$ cat src/rtl/led_chaser_if.sv
// Control/status bundle between the board-level controller and the LED chaser.
// The controller drives the mode and load strobes; the chaser returns pattern and status.
interface led_chaser_if #(
  parameter int unsigned N_LED = 8
);
  logic             enable;
  logic [1:0]       mode;
  logic             load;
  logic [N_LED-1:0] load_data;
  logic [N_LED-1:0] diode;
  logic             step;
  logic             dir;

  modport master (
    output enable, mode, load, load_data,
    input  diode, step, dir
  );

  modport slave (
    input  enable, mode, load, load_data,
    output diode, step, dir
  );
endinterface

$ cat src/rtl/led_chaser.sv
// Prescaled LED pattern generator: rotate-left/right, bounce and hold, with a
// synchronous pattern load that overrides any coincident prescaler tick.
module led_chaser #(
  parameter int unsigned N_LED         = 8,
  parameter int unsigned DIV           = 4,
  parameter int unsigned RESET_PATTERN = 1
) (
  input  logic       clock,
  input  logic       reset_n,
  led_chaser_if.slave bus
);

  localparam int unsigned     CW      = (DIV > 1) ? $clog2(DIV) : 1;
  localparam logic [CW-1:0]   CNT_MAX = CW'(DIV - 1);
  localparam logic [N_LED-1:0] RST_PAT = N_LED'(RESET_PATTERN);

  typedef enum logic [1:0] {
    MODE_ROTL   = 2'b00,
    MODE_ROTR   = 2'b01,
    MODE_BOUNCE = 2'b10,
    MODE_HOLD   = 2'b11
  } mode_t;

  logic [CW-1:0]    r_cnt;
  logic [N_LED-1:0] r_diode;
  logic             r_dir;
  logic             r_step;
  logic             w_tick;
  mode_t            w_mode;

  function automatic logic [N_LED-1:0] rot_left(input logic [N_LED-1:0] v);
    return {v[N_LED-2:0], v[N_LED-1]};
  endfunction

  function automatic logic [N_LED-1:0] rot_right(input logic [N_LED-1:0] v);
    return {v[0], v[N_LED-1:1]};
  endfunction

  assign w_mode = mode_t'(bus.mode);
  assign w_tick = bus.enable && (r_cnt == CNT_MAX);

  always_ff @(posedge clock or negedge reset_n) begin
    if (!reset_n) begin
      r_cnt   <= '0;
      r_diode <= RST_PAT;
      r_dir   <= 1'b0;
      r_step  <= 1'b0;
    end else if (bus.load) begin
      // Load restarts the prescaler so the next shift is a full DIV clocks away.
      r_diode <= bus.load_data;
      r_cnt   <= '0;
      r_step  <= 1'b0;
    end else if (bus.enable) begin
      r_cnt  <= (r_cnt == CNT_MAX) ? '0 : r_cnt + CW'(1);
      r_step <= 1'b0;
      if (w_tick) begin
        case (w_mode)
          MODE_ROTL: begin
            r_diode <= rot_left(r_diode);
            r_dir   <= 1'b0;
            r_step  <= 1'b1;
          end
          MODE_ROTR: begin
            r_diode <= rot_right(r_diode);
            r_dir   <= 1'b1;
            r_step  <= 1'b1;
          end
          MODE_BOUNCE: begin
            // Zero-fill shifts: the end LED turns the direction around.
            r_step <= 1'b1;
            if (!r_dir && r_diode[N_LED-1]) begin
              r_dir   <= 1'b1;
              r_diode <= r_diode >> 1;
            end else if (r_dir && r_diode[0]) begin
              r_dir   <= 1'b0;
              r_diode <= r_diode << 1;
            end else if (r_dir) begin
              r_diode <= r_diode >> 1;
            end else begin
              r_diode <= r_diode << 1;
            end
          end
          default: r_step <= 1'b0;
        endcase
      end
    end else begin
      r_step <= 1'b0;
    end
  end

  assign bus.diode = r_diode;
  assign bus.step  = r_step;
  assign bus.dir   = r_dir;

endmodule

$ cat src/flat_wrapper.sv
// flat-port wrapper written by rule: the top's interface ports become plain ports
module led_chaser_flat 
#(
  parameter int unsigned N_LED         = 8,
  parameter int unsigned DIV           = 4,
  parameter int unsigned RESET_PATTERN = 1
)
  (clock, reset_n, bus_enable, bus_mode, bus_load, bus_load_data, bus_diode, bus_step, bus_dir);
  led_chaser_if #(.N_LED(N_LED)) bus_i ();
  input  logic clock;
  input  logic reset_n;
  input wire logic [$bits(bus_i.enable)-1:0] bus_enable;
  input wire logic [$bits(bus_i.mode)-1:0] bus_mode;
  input wire logic [$bits(bus_i.load)-1:0] bus_load;
  input wire logic [$bits(bus_i.load_data)-1:0] bus_load_data;
  output wire logic [$bits(bus_i.diode)-1:0] bus_diode;
  output wire logic [$bits(bus_i.step)-1:0] bus_step;
  output wire logic [$bits(bus_i.dir)-1:0] bus_dir;
  assign bus_i.enable = bus_enable;
  assign bus_i.mode = bus_mode;
  assign bus_i.load = bus_load;
  assign bus_i.load_data = bus_load_data;
  assign bus_diode = bus_i.diode;
  assign bus_step = bus_i.step;
  assign bus_dir = bus_i.dir;
  led_chaser #(.N_LED(N_LED), .DIV(DIV), .RESET_PATTERN(RESET_PATTERN)) u_core (.clock(clock), .reset_n(reset_n), .bus(bus_i));
endmodule
$ cat config.mk
export PLATFORM = ihp-sg13g2
export DESIGN_NAME = led_chaser_flat
export DESIGN_NICKNAME = d
export VERILOG_FILES = /design/src/rtl/led_chaser_if.sv /design/src/rtl/led_chaser.sv /design/src/flat_wrapper.sv
export SDC_FILE = /design/constraint.sdc
export NUM_CORES = 1
export LEC_CHECK = 0
export BUFFER_PORTS_ARGS = -buffer_cell sg13g2_buf_2
export CAP_MARGIN = 20
export CORE_UTILIZATION = 30
export DETAILED_ROUTE_END_ITERATION = 7
export SYNTH_ARGS = -nofsm -noshare
export SYNTH_HDL_FRONTEND = slang
export SYNTH_SLANG_ARGS = --single-unit
$ cat constraint.sdc
create_clock -name clock -period 1.3 [get_ports clock]
set_clock_uncertainty 0.1 [all_clocks]
set_input_delay 0.195 -clock clock [delete_from_list [all_inputs] [get_ports clock]]
set_output_delay 0.195 -clock clock [all_outputs]
set_load 0.02 [all_outputs]
# After elaboration in Yosys (flattened, before gate mapping)
# Index checks and enable logic that the tools add are counted.
dict set report totals {
  reg_bits 12
  in_bits 14
}
dict set report classes {
  addsub 1
  eq_ne 4
  muxes 17
  bitwise_logic 1
  n_reduce_logical 12
}
# cell n
set op_table {}
lappend op_table {{$mux 8} 6}
lappend op_table {{$pmux 8 s3} 1}
lappend op_table {{$mux 1} 6}
lappend op_table {{$mux 2} 3}
lappend op_table {{$reduce_and 5->1} 1}
lappend op_table {{$eq 2x2->1 const B} 2}
lappend op_table {{$reduce_bool 2->1} 2}
lappend op_table {{$reduce_bool 4->1} 1}
lappend op_table {{$logic_and 1x1->1} 3}
lappend op_table {{$ne 3x1->1 const B} 1}
lappend op_table {{$pmux 1 s3} 1}
lappend op_table {{$reduce_and 3->1} 1}
lappend op_table {{$reduce_bool 3->1} 1}
lappend op_table {{$reduce_or 3->1} 1}
lappend op_table {{$add 2x1->2 const B} 1}
lappend op_table {{$eq 2x1->1 const B} 1}
lappend op_table {{$logic_not 2->1} 1}
lappend op_table {{$logic_not 1->1} 1}
lappend op_table {{$not 1->1} 1}

# Logic depth before layout (Yosys ltp)
# Gate-level depths: netlist (run 1).
dict set report logic_depth {
  word_depth 7
  depth_mapped 6
  ltp_nobuf 4
}

# Worst setup path after synthesis (run 1)
# Ideal clock, no wire load.
dict set report synth_path {
  path_type {reg-to-reg}
  from {reg u_core.r_diode[7] (netlist: u_core.bus.diode[7])}
  to {reg u_core.r_diode[0] (netlist: u_core.bus.diode[0])}
  setup_ps 125
  arrival_ps 778
  setup_slack_ps 297
  path_stages_with_launch 5
  n_path_buf 0
  path_cell_list {dfrbpq_1 -> nor2b_1 -> a22oi_1 -> a221oi_1 -> o21ai_1}
}
dict set report synth_between {
  elab_chain_cells 6
}
# element line
set synth_rtl {}
lappend synth_rtl {{start: declaration} led_chaser.sv:25} ;# logic [N_LED-1:0] r_diode;
lappend synth_rtl {{start signal: assignment} led_chaser.sv:50} ;# r_diode <= bus.load_data;
lappend synth_rtl {{start signal: assignment} led_chaser.sv:59} ;# r_diode <= rot_left(r_diode);
lappend synth_rtl {{start signal: assignment} led_chaser.sv:64} ;# r_diode <= rot_right(r_diode);
lappend synth_rtl {{$logic_and 1x1->1} led_chaser.sv:71} ;# if (!r_dir && r_diode[N_LED-1]) begin
lappend synth_rtl {{$mux 8} led_chaser.sv:71}
lappend synth_rtl {{$pmux 8 s3 *} led_chaser.sv:57} ;# case (w_mode)
lappend synth_rtl {{$mux 8 *} led_chaser.sv:56} ;# if (w_tick) begin
lappend synth_rtl {{$mux 8 *} led_chaser.sv:53} ;# end else if (bus.enable) begin
lappend synth_rtl {{$mux 8 *} led_chaser.sv:48} ;# end else if (bus.load) begin
# Mark *: on every way between the ends. The rest lies on a longest branch, timed or not. The select of a mux whose other input is x is not followed.
# A chain may end at the register's enable or synchronous reset.

# Final worst setup path (run 1)
dict set report layout_path {
  from {reg u_core.r_cnt[0]}
  to {reg u_core.r_diode[3] (netlist: u_core.bus.diode[3])}
}
dict set report layout_between {
  elab_chain_cells 4
}
# element line
set layout_rtl {}
lappend layout_rtl {{start: declaration} led_chaser.sv:24} ;# logic [CW-1:0] r_cnt;
lappend layout_rtl {{start signal: assignment} led_chaser.sv:54} ;# r_cnt <= (r_cnt == CNT_MAX) ? '0 : r_cnt + CW'(1);
lappend layout_rtl {{$eq 2x2->1} led_chaser.sv:40} ;# assign w_tick = bus.enable && (r_cnt == CNT_MAX);
lappend layout_rtl {{$logic_and 1x1->1} led_chaser.sv:40}
lappend layout_rtl {{$reduce_bool 2->1 (no source line)} --}
lappend layout_rtl {{$reduce_and 3->1 (no source line)} --}
# No other way between the ends.

==> results of run 1 <==
## metrics by stage
stage / setup slack, ps / area (µm²) / instances
floorplan: 297 / 1460 / 98
global placement: 226 / 1630 / 124
detailed placement: 157 / 1630 / 124
CTS: 195 / 1670 / 127
global route: 82.8 / 1670 / 127
finish: 191 / 1670 / 127
## metal layers
layer | vias up | part of all wire (%) | track usage (%)
Metal1 | 415 | - | -
Metal2 | 350 | 49 | 9.92
Metal3 | 24 | 48 | 6.95
Metal4 | 0 | 3.4 | 0.268
Metal5 | - | 0 | 0
## power groups by stage
stage | Sequential, W | Combinational [W] | Clock [W]
finish | 0.000590 | 0.000203 | 0.000159
global route | 0.000598 | 0.000221 | 0.000172
CTS | 0.000590 | 0.000205 | 0.000162
detailed placement | 0.000596 | 0.000202 | 0
global placement | 0.000593 | 0.000202 | 0
floorplan | 0.000602 | 0.000121 | 0
## area by class of cell
type	instances	area [µm²]	area share (%)
Clock buffer	3	43.5	2.61
Inverter	6	32.7	1.96
Multi-Input combinational cell	76	746	44.7
Sequential cell	12	588	35.2
Timing Repair Buffer	30	259	15.5
## tightest hold or removal path: cells and delay by family
family	cells	cell delay (ps)
AOI/OAI and AO/OA	1	40
and+or+nand+nor	1	40
buffers and inverters	1	60
## cells in the final DEF, fill, tap and decap left out
cell      Yosys  layout
a21o_1        1       1
a21o_2        1       1
a21oi_1       4       4
a221oi_1      2       2
a22oi_1      13      13
and2_1        7       7
and3_1        1       1
buf_1         0       7
buf_2         0      23
buf_4         2       3
dfrbpq_1     12      12
inv_1         6       6
mux2_1        1       1
nand2_1       6       6
nand2_2       1       1
nand2b_1      5       5
nand3_1       2       2
nand4_1       2       2
nor2_1        6       6
nor2b_1       7       7
nor2b_2       1       1
o21ai_1      13      13
or2_2         1       1
xnor2_1       1       1
xor2_1        1       1
## how the worst max path moves through the flow
stage / slack (ps) / end / start / cells after the start
2_1_floorplan: 300 / u_core.bus.diode[0]$_DFFE_PN1P_ / u_core.bus.diode[7]$_DFFE_PN0P_ / 4
3_3_place_gp: 230 / u_core.bus.dir$_DFFE_PN0P_ / bus_enable / 5
3_5_place_dp: 160 / u_core.bus.diode[3]$_DFFE_PN0P_ / bus_enable / 5
4_1_cts: 200 / u_core.bus.diode[3]$_DFFE_PN0P_ / u_core.r_cnt[0]$_DFFE_PN0P_ / 4
5_1_grt: 80 / u_core.bus.diode[3]$_DFFE_PN0P_ / u_core.r_cnt[0]$_DFFE_PN0P_ / 4
6_report: 190 / u_core.bus.diode[3]$_DFFE_PN0P_ / u_core.r_cnt[0]$_DFFE_PN0P_ / 4
## cell families after synthesis
group                  count (synthesis)  share of synthesized area [%]
flip-flops                            12                           40.2
XOR/XNOR                               2                           1.98
multiplexers                           1                           1.24
AND/OR/NAND/NOR                       39                           23.7
buffers and inverters                 10                           8.92
AO/OA/AOI/OAI                         34                           24.0
## state kept, by name, summed over array words and instances, names as in the netlist
| register | flops |
|---|---|
| u_core.bus.dir | 1 |
| u_core.bus.diode | 8 |
| u_core.bus.step | 1 |
| u_core.r_cnt | 2 |
==> results.md, run 1 <==
* Max cap viols at 0
* CTS sink cnt at 12
* CTS Buf Count at 3
* Detailed-route wire length per cell at 25.1 µm
* Worst slew pin tran at ~260 ps
* Endpoint type of the worst setup path: flop
* Hold path start: bus_load_data[6]
* Metal4 wire length at 108 µm
* Port buffer count at 23
* Worst R2R Start: u_core.r_cnt[0]$_DFFE_PN0P_
* Hold worst-path end: u_core.bus.diode[6]$_DFFE_PN0P_
* Sw power at 0.000224 W
* Vias per inst at between 6 and 7
* Die Ht at around 100 µm
* Switching portion of total power at 23.5%
* H-tree level count at 1
* Synth Net Count at 112
* Starting Density at 30.9%
* Tapcells at 0
* Slew HR at roughly nine tenths
* Crit path max-delay family: simple AND/OR/NAND/NOR gates
* Register area share after synthesis at 40.2%
* Final worst-path cycle share at 85.3%
* Clock power frac at 16.7%
* Max-slew violation total from the final report at 0
* Initial DRC Count at 41
* Total track usage at 4.19%
* CTS max path bufs at 2
* Synthesized flop and latch total at 12
* Synth Instances at 98
* Total grt overflow at 0
* Top FF cell, synth: dfrbpq_1
* Final ANT Viol Nets at 0
* Fillers at around 330
* Fin Setup TNS at 0 ps
* Area share of the largest cell type after synthesis at 40.2%
* Pwr dens at about 570 nW/µm²
* Share of layout cells above drive strength 1 at 23.6%
* Max-fanout violation count at 0
* # resized after CTS at 0
* First-pass GRT wire length at 5.05 mm
* Commonest cells in the synthesized netlist: a22oi_1 (13), o21ai_1 (13), dfrbpq_1 (12)
* Yosys warning count at 1
* CP Data Arrival Time at 1050 ps
* Combinational Power Share at a little over a fifth
* P_leak at 196 nW
* CP cell instances: and3_1 -> nand3_1 -> buf_1 -> o21ai_1
* DR pass1 iterations at 4
* Num rows at 18
* Critical-path maximum fanout at 6
* Power Internal at approximately 0.00073 W
* Final Util at between 30% and 40%
* Final Hold Vio Count at 0
* CTS tree: built
* DRC at 0
* Worst EP required at about 1200 ps
* Diode count at 0
* Ports at 24
* Largest cells by area after synthesis: dfrbpq_1 (40%), a22oi_1 (9.6%), o21ai_1 (8.1%)
* CP max stage delay at roughly 260 ps
* Setup Buffers After CTS at 0
* Crit Path Class: flop to flop
* Die Span X at 105 µm
* Hold Crit Depth at 3
* Hold crit path type: primary input to flop
* RSZ-0062 raised after global routing: false
* Final hold slack at 94.1 ps
* Initial antenna violation count at 0
* DP HPWL at 2.58 mm
* Slowest cell on the critical path: nand3_1
* Vias at approximately 800
* Final setup violating endpoints at 0
* Buf/Inv on CP at 1
* Tot Pwr at 0.000952 W
* Root buffer cell: buf_4
* Die area at 11000 µm²
* Largest net degree at the start of global routing at 9
* R2R setup slack at 190 ps
* Drt total wl at 3.18 mm
* Max Clock Freq at 0.902 GHz
* Avg Inst Size Synth at 14.9 µm²
* Worst-skew pair later-pin latency at 170 ps
* Hold-fix buffers, CTS at 0
* Cell Area, Synth at around 1500 µm²
* Metal2 WL at 1.55 mm
* # nets final at 143
* FF-to-FF End: u_core.bus.diode[3]$_DFFE_PN0P_
* Biggest area consumer among synthesized cells: dfrbpq_1
* WL Metal3 at around 1.5 mm
* Final Wtd Congestion at 0.479
* Core ar. at around 4700 µm²
* Synth cell types at 25
* Flop pwr share at 62.0%
* CP Launch Type: flop
* Synthesis-to-finish area growth at 14.0%
* Worst Reg2Reg Path Length in Cells at 4
* Maximum vdd drop at 0.00256 V
* Status: finished, final reports clean
* Post-route minimum period at 1110 ps
* Clock-pin transition on the worst setup and hold timing paths at 40 ps
* Number of global-route vias before repair at 797
Power figures use the tool's default switching activity.
==> run 2, diff against run 1 <==
--- a/config.mk
+++ b/config.mk
@@ -9,6 +9,7 @@
 export CAP_MARGIN = 20
 export CORE_UTILIZATION = 30
 export DETAILED_ROUTE_END_ITERATION = 7
+export GPL_TIMING_DRIVEN = 0
 export SYNTH_ARGS = -nofsm -noshare
 export SYNTH_HDL_FRONTEND = slang
 export SYNTH_SLANG_ARGS = --single-unit
==> constraint.sdc (replaced) <==
create_clock -name clock -period 1.3 [get_ports clock]
set_clock_uncertainty 0.1 [all_clocks]
set_input_delay 0.26 -clock clock [delete_from_list [all_inputs] [get_ports clock]]
set_output_delay 0.26 -clock clock [all_outputs]
set_load 0.02 [all_outputs]
==> results.md, run 2 (same netlist as run 1, synthesis figures left out) <==
* Status: finished, final reports clean (unchanged)
* Final hold slack at 164 ps (was 94.1 ps)
* Worst Reg2Reg Path Length in Cells at 4 (unchanged)
* # resized after CTS at 0 (unchanged)
* Flop pwr share at 61.4% (was 62.0%)
* CP Launch Type: primary input (was flop)
* Cells after DPL at 124 (unchanged)
* Largest net degree at the start of global routing at 9 (unchanged)
* First-pass GRT wire length at 5.21 mm (was 5.05 mm)
* # nets final at 143 (unchanged)
* Vias at 815 (was 789)
* Final Hold Vio Count at 0 (unchanged)
* Combinational Power Share at 22.1% (was 21.3%)
* Final Wtd Congestion at 0.474 (was 0.479)
* Max-slew violation total from the final report at 0 (unchanged)
* Place WS at -23.3 ps (was 157 ps)
* Number of global-route vias before repair at 867 (was 797)
* Worst slew pin tran at 237 ps (was 262 ps)
* WL Metal3 at 1.53 mm (about the same)
* Hold crit path type: primary input to flop (unchanged)
* Metal4 wire length at 112 µm (was 108 µm)
* Starting Density at 30.9% (unchanged)
* Die Ht at 105 µm (unchanged)
* Clock-pin transition on the worst setup and hold timing paths at 40 ps (about the same)
* Pwr dens at 553 nW/µm² (was 570 nW/µm²)
* Setup Buffers After CTS at 0 (unchanged)
* FF-to-FF End: u_core.bus.diode[0]$_DFFE_PN1P_ (was u_core.bus.diode[3]$_DFFE_PN0P_)
* Slew HR at 90.5% (was 89.6%)
* Final ANT Viol Nets at 0 (unchanged)
* Endpoint type of the worst setup path: flop (unchanged)
* Commonest non-fill, non-tap cell in the layout: buf_2 (unchanged)
* Share of layout cells above drive strength 1 at 26.0% (was 23.6%)
* Critical-path maximum fanout at 8 (was 6)
* Fin area at 1740 µm² (was 1670 µm²)
* Final setup violating endpoints at 0 (unchanged)
* Initial DRC Count at 65 (was 41)
* Port buffer count at 22 (was 23)
* Sw power at 0.000225 W (was 0.000224 W)
* Synthesis-to-finish area growth at 18.6% (was 14.0%)
* Placed Area at 1690 µm² (was 1630 µm²)
* Vias per inst at 6.42 (was 6.21)
* Max Clock Freq at 0.860 GHz (was 0.902 GHz)
* CP Data Arrival Time at 1110 ps (was 1050 ps)
* Worst EP required at 1250 ps (was 1240 ps)
* CTS tree: built (unchanged)
* Hold Crit Depth at 3 (unchanged)
* Die area at 11000 µm² (unchanged)
* Post-Layout Cell Count at 127 (unchanged)
* Die Span X at 105 µm (unchanged)
* Crit Path Class: primary input to flop (was flop to flop)
* Root buffer cell: buf_4 (unchanged)
* Final Util at 36.7% (was 35.2%)
* Hold-fix buffers, CTS at 0 (unchanged)
* Worst R2R Start: u_core.bus.diode[7]$_DFFE_PN0P_ (was u_core.r_cnt[0]$_DFFE_PN0P_)
* Hold path start: bus_load_data[6] (unchanged)
* Post-route minimum period at 1160 ps (was 1110 ps)
* Ports at 24 (unchanged)
* Num rows at 18 (unchanged)
* Worst-skew pair later-pin latency at 170 ps (about the same)
* DRC at 0 (unchanged)
* Final worst-path cycle share at 89.4% (was 85.3%)
* Most frequent cells in the layout: buf_2 (22), a22oi_1 (13), o21ai_1 (13), dfrbpq_1 (12) (was buf_2 (23), a22oi_1 (13), o21ai_1 (13), dfrbpq_1 (12))
* RSZ-0062 raised after global routing: false (unchanged)
* Clock power frac at 16.5% (was 16.7%)
* Detailed-route wire length per cell at 25.0 µm (was 25.1 µm)
* Initial antenna violation count at 0 (unchanged)
* Max-fanout violation count at 0 (unchanged)
* Diode count at 0 (unchanged)
* Metal2 WL at 1.53 mm (was 1.55 mm)
* Tapcells at 0 (unchanged)
* Hold worst-path end: u_core.bus.diode[6]$_DFFE_PN0P_ (unchanged)
* Maximum vdd drop at 0.00778 V (was 0.00256 V)
* CTS max path bufs at 2 (unchanged)
* Power Internal at 0.000736 W (was 0.000727 W)
* P_leak at 193 nW (was 196 nW)
* DP HPWL at 2.55 mm (was 2.58 mm)
* DR pass1 iterations at 4 (unchanged)
* Max cap viols at 0 (unchanged)
* CTS sink cnt at 12 (unchanged)
* Fin worst setup slack at 137 ps (was 191 ps)
* Core ar. at 4740 µm² (unchanged)
* CTS Buf Count at 3 (unchanged)
* Drt total wl at 3.18 mm (about the same)
* Total grt overflow at 0 (unchanged)
* Switching portion of total power at 23.4% (was 23.5%)
* H-tree level count at 1 (unchanged)
* Largest register FFs at 8 (unchanged)
* R2R setup slack at 220 ps (was 190 ps)
* Total track usage at 4.34% (was 4.19%)
[run 2: cell count changes in the layout (fill, tap and decap cells not counted)]
| cell | delta |
|---|---|
| buf_1 | -3 |
| buf_16 | +1 |
| buf_2 | -1 |
| buf_4 | +2 |
| buf_8 | +1 |
[run 2: worst max-delay path by stage]
stage,start,to,slack [ps],depth (start not counted)
floorplan,u_core.bus.diode[7]$_DFFE_PN0P_,u_core.bus.diode[0]$_DFFE_PN1P_,300,4
global placement,bus_mode[0],u_core.bus.diode[2]$_DFFE_PN0P_,180,6
detailed placement,bus_mode[0],u_core.bus.diode[6]$_DFFE_PN0P_,-20,7
CTS,bus_mode[0],u_core.bus.diode[6]$_DFFE_PN0P_,160,7
global route,bus_mode[0],u_core.bus.diode[6]$_DFFE_PN0P_,80,7
finish,bus_mode[0],u_core.bus.diode[6]$_DFFE_PN0P_,140,7
[run 2: power by group through the flow]
stage,clock [W],sequential [W],combinational [W]
floorplan,0,0.000602,0.000121
global placement,0,0.000592,0.000206
detailed placement,0,0.000595,0.000213
CTS,0.000164,0.000589,0.000214
global route,0.000175,0.000594,0.000236
finish,0.000159,0.000589,0.000212
[run 2: worst max-delay path, stage by stage]
cell	delay, ps
buf_2	90
buf_16	80
buf_1	160
nand2b_1	180
and2_1	120
a221oi_1	140
o21ai_1	90
[run 2: layer usage]
metal	GRT usage [%]	part of all wire, %
Metal5	0	0
Metal4	0	3.5
Metal3	6.85	48
Metal2	11.0	48
[run 2: cell type report]
| type | count | area, µm² |
|---|---|---|
| fillers | 326 | 3000 |
| clock buffers | 3 | 43.5 |
| flip-flops and latches | 12 | 588 |
| repair buffers | 26 | 229 |
| plain buffers | 4 | 98.0 |
| inverters | 6 | 32.7 |
| multi-input cells | 76 | 746 |
[run 2: stage by stage]
step | total power, W | TNS, ps
after floorplan | 0.000724 | 0
after global placement | 0.000798 | 0
after detailed placement | 0.000808 | -23.3
after CTS | 0.000967 | 0
after global routing | 0.00100 | 0
final | 0.000961 | 0
==> run 3, diff against run 2 <==
==> constraint.sdc (replaced) <==
create_clock -name clock -period 1.3 [get_ports clock]
set_clock_uncertainty 0.1 [all_clocks]
set_input_delay 0.065 -clock clock [delete_from_list [all_inputs] [get_ports clock]]
set_output_delay 0.065 -clock clock [all_outputs]
set_load 0.02 [all_outputs]
==> results.md, run 3 (same netlist as run 1, synthesis figures left out) <==
* Worst slew pin tran at 240 ps (was 237 ps)
* Hold worst-path end: u_core.bus.diode[4]$_DFFE_PN0P_ (was u_core.bus.diode[6]$_DFFE_PN0P_)
* Ports at 24 (unchanged)
* Hold path start: bus_load_data[4] (was bus_load_data[6])
* Num rows at 18 (unchanged)
* Setup Buffers After CTS at 0 (unchanged)
* Largest register FFs at 8 (unchanged)
* Clock-pin transition on the worst setup and hold timing paths at 40 ps (about the same)
* Starting Density at 30.9% (unchanged)
* DRC at 0 (unchanged)
* Largest net degree at the start of global routing at 9 (unchanged)
* Final setup violating endpoints at 0 (unchanged)
* Worst EP required at 1250 ps (about the same)
* Tapcells at 0 (unchanged)
* Final Hold Vio Count at 0 (unchanged)
* Post-Layout Cell Count at 131 (was 127)
* Power Internal at 0.000742 W (was 0.000736 W)
* Tot Pwr at 0.000969 W (was 0.000961 W)
* Total track usage at 4.37% (was 4.34%)
* Number of global-route vias before repair at 885 (was 867)
* Maximum vdd drop at 0.00723 V (was 0.00778 V)
* Die Span X at 105 µm (unchanged)
* # nets final at 147 (was 143)
* Vias at 813 (was 815)
* RSZ-0062 raised after global routing: false (unchanged)
* Commonest non-fill, non-tap cell in the layout: buf_2 (unchanged)
* Die Ht at 105 µm (unchanged)
* CP Data Arrival Time at 1070 ps (was 1110 ps)
* Die area at 11000 µm² (unchanged)
* Max cap viols at 0 (unchanged)
* Clock power frac at 16.5% (about the same)
* Pwr dens at 538 nW/µm² (was 553 nW/µm²)
* Root buffer cell: buf_4 (unchanged)
* Drt total wl at 3.20 mm (was 3.18 mm)
* Most frequent cells in the layout: buf_2 (22), a22oi_1 (13), o21ai_1 (13), dfrbpq_1 (12) (unchanged)
* Hold Crit Depth at 3 (unchanged)
* # resized after CTS at 0 (unchanged)
* FF-to-FF End: u_core.bus.diode[0]$_DFFE_PN1P_ (unchanged)
* CTS sink cnt at 12 (unchanged)
* CTS tree: built (unchanged)
* Final worst-path cycle share at 86.2% (was 89.4%)
* First-pass GRT wire length at 5.27 mm (was 5.21 mm)
* CTS Buf Count at 3 (unchanged)
* H-tree level count at 1 (unchanged)
* Final ANT Viol Nets at 0 (unchanged)
* Endpoint type of the worst setup path: flop (unchanged)
* Share of layout cells above drive strength 1 at 25.2% (was 26.0%)
* Flop pwr share at 60.8% (was 61.4%)
* CTS max path bufs at 2 (unchanged)
* Crit Path Class: primary input to flop (unchanged)
* Initial antenna violation count at 0 (unchanged)
* Max-fanout violation count at 0 (unchanged)
* Fillers at 321 (was 326)
* Combinational Power Share at 22.7% (was 22.1%)
* Final Wtd Congestion at 0.474 (unchanged)
* Port buffer count at 22 (unchanged)
* Worst R2R Start: u_core.bus.diode[7]$_DFFE_PN0P_ (unchanged)
* Detailed-route wire length per cell at 24.4 µm (was 25.0 µm)
* DP HPWL at 2.55 mm (unchanged)
* DR pass1 iterations at 4 (unchanged)
* Cells after DPL at 124 (unchanged)
* Switching portion of total power at 23.4% (about the same)
* Total grt overflow at 0 (unchanged)
* Status: finished, final reports clean (unchanged)
* Max Clock Freq at 0.892 GHz (was 0.860 GHz)
* Critical-path maximum fanout at 8 (unchanged)
* R2R setup slack at 210 ps (was 220 ps)
* Core ar. at 4740 µm² (unchanged)
* Hold crit path type: primary input to flop (unchanged)
* Worst-skew pair later-pin latency at 170 ps (about the same)
* Synthesis-to-finish area growth at 23.0% (was 18.6%)
* Worst Reg2Reg Path Length in Cells at 4 (unchanged)
* CP Launch Type: primary input (unchanged)
* Final hold slack at 5.62 ps (was 164 ps)
* Max-slew violation total from the final report at 0 (unchanged)
* Post-route minimum period at 1120 ps (was 1160 ps)
* Initial DRC Count at 64 (was 65)
* Final Util at 38.0% (was 36.7%)
* Diode count at 0 (unchanged)
* Slew HR at 90.4% (was 90.5%)
* Sw power at 0.000226 W (was 0.000225 W)
* Fin Setup TNS at 0 ps (unchanged)
* Vias per inst at 6.21 (was 6.42)
* P_leak at 191 nW (was 193 nW)
run 3: cell type report:
cell class	instances	area [µm²]	share of cell area, %
multi-input combinational	76	746	41.4
sequential	12	588	32.6
timing repair buffer	30	294	16.3
buffer	4	98.0	5.44
clock buffer	3	43.5	2.42
inverter	6	32.7	1.81
run 3: per-stage QoR:
step                      instance area [µm²]  setup slack (ps)
after detailed placement                 1690               172
after CTS                                1800               192
final                                    1800               179
after floorplan                          1460               297
after global placement                   1660               268
after global routing                     1800               100
run 3: power by group through the flow:
stage	Combinational, W	Clock (W)	Sequential (W)
after floorplan	0.000121	0	0.000602
after global placement	0.000206	0	0.000592
after detailed placement	0.000213	0	0.000595
after CTS	0.000221	0.000164	0.000589
after global routing	0.000243	0.000175	0.000594
final	0.000220	0.000160	0.000589
run 3: critical path, cell delays in order:
cell,delay [ps]
dlygate4sd3_1,340
buf_2,80
and3_1,170
nand2_2,180
a221oi_1,140
o21ai_1,90
run 3: worst max path at each step:
stage / start / endpoint / slack, ps / depth (start not counted)
floorplan: u_core.bus.diode[7]$_DFFE_PN0P_ / u_core.bus.diode[0]$_DFFE_PN1P_ / 300 / 4
global placement: u_core.bus.diode[7]$_DFFE_PN0P_ / u_core.bus.diode[0]$_DFFE_PN1P_ / 270 / 4
detailed placement: bus_mode[0] / u_core.bus.diode[6]$_DFFE_PN0P_ / 170 / 7
CTS: u_core.bus.diode[7]$_DFFE_PN0P_ / u_core.bus.diode[0]$_DFFE_PN1P_ / 190 / 4
global route: u_core.bus.diode[7]$_DFFE_PN0P_ / u_core.bus.diode[0]$_DFFE_PN1P_ / 100 / 4
finish: bus_enable / u_core.bus.diode[6]$_DFFE_PN0P_ / 180 / 6
run 3: layer usage:
layer | vias up | GRT usage [%] | wire [µm]
Metal4 | 0 | 0 | 46
Metal1 | 426 | - | -
Metal5 | - | 0 | 0
Metal2 | 372 | 11.0 | 1620
Metal3 | 15 | 6.95 | 1530
run 3: timing repair:
action                                  4_1_cts  5_1_grt
hold endpoints to repair                      4        0
endpoints found under the setup margin        0        0
hold buffers                                  4        0
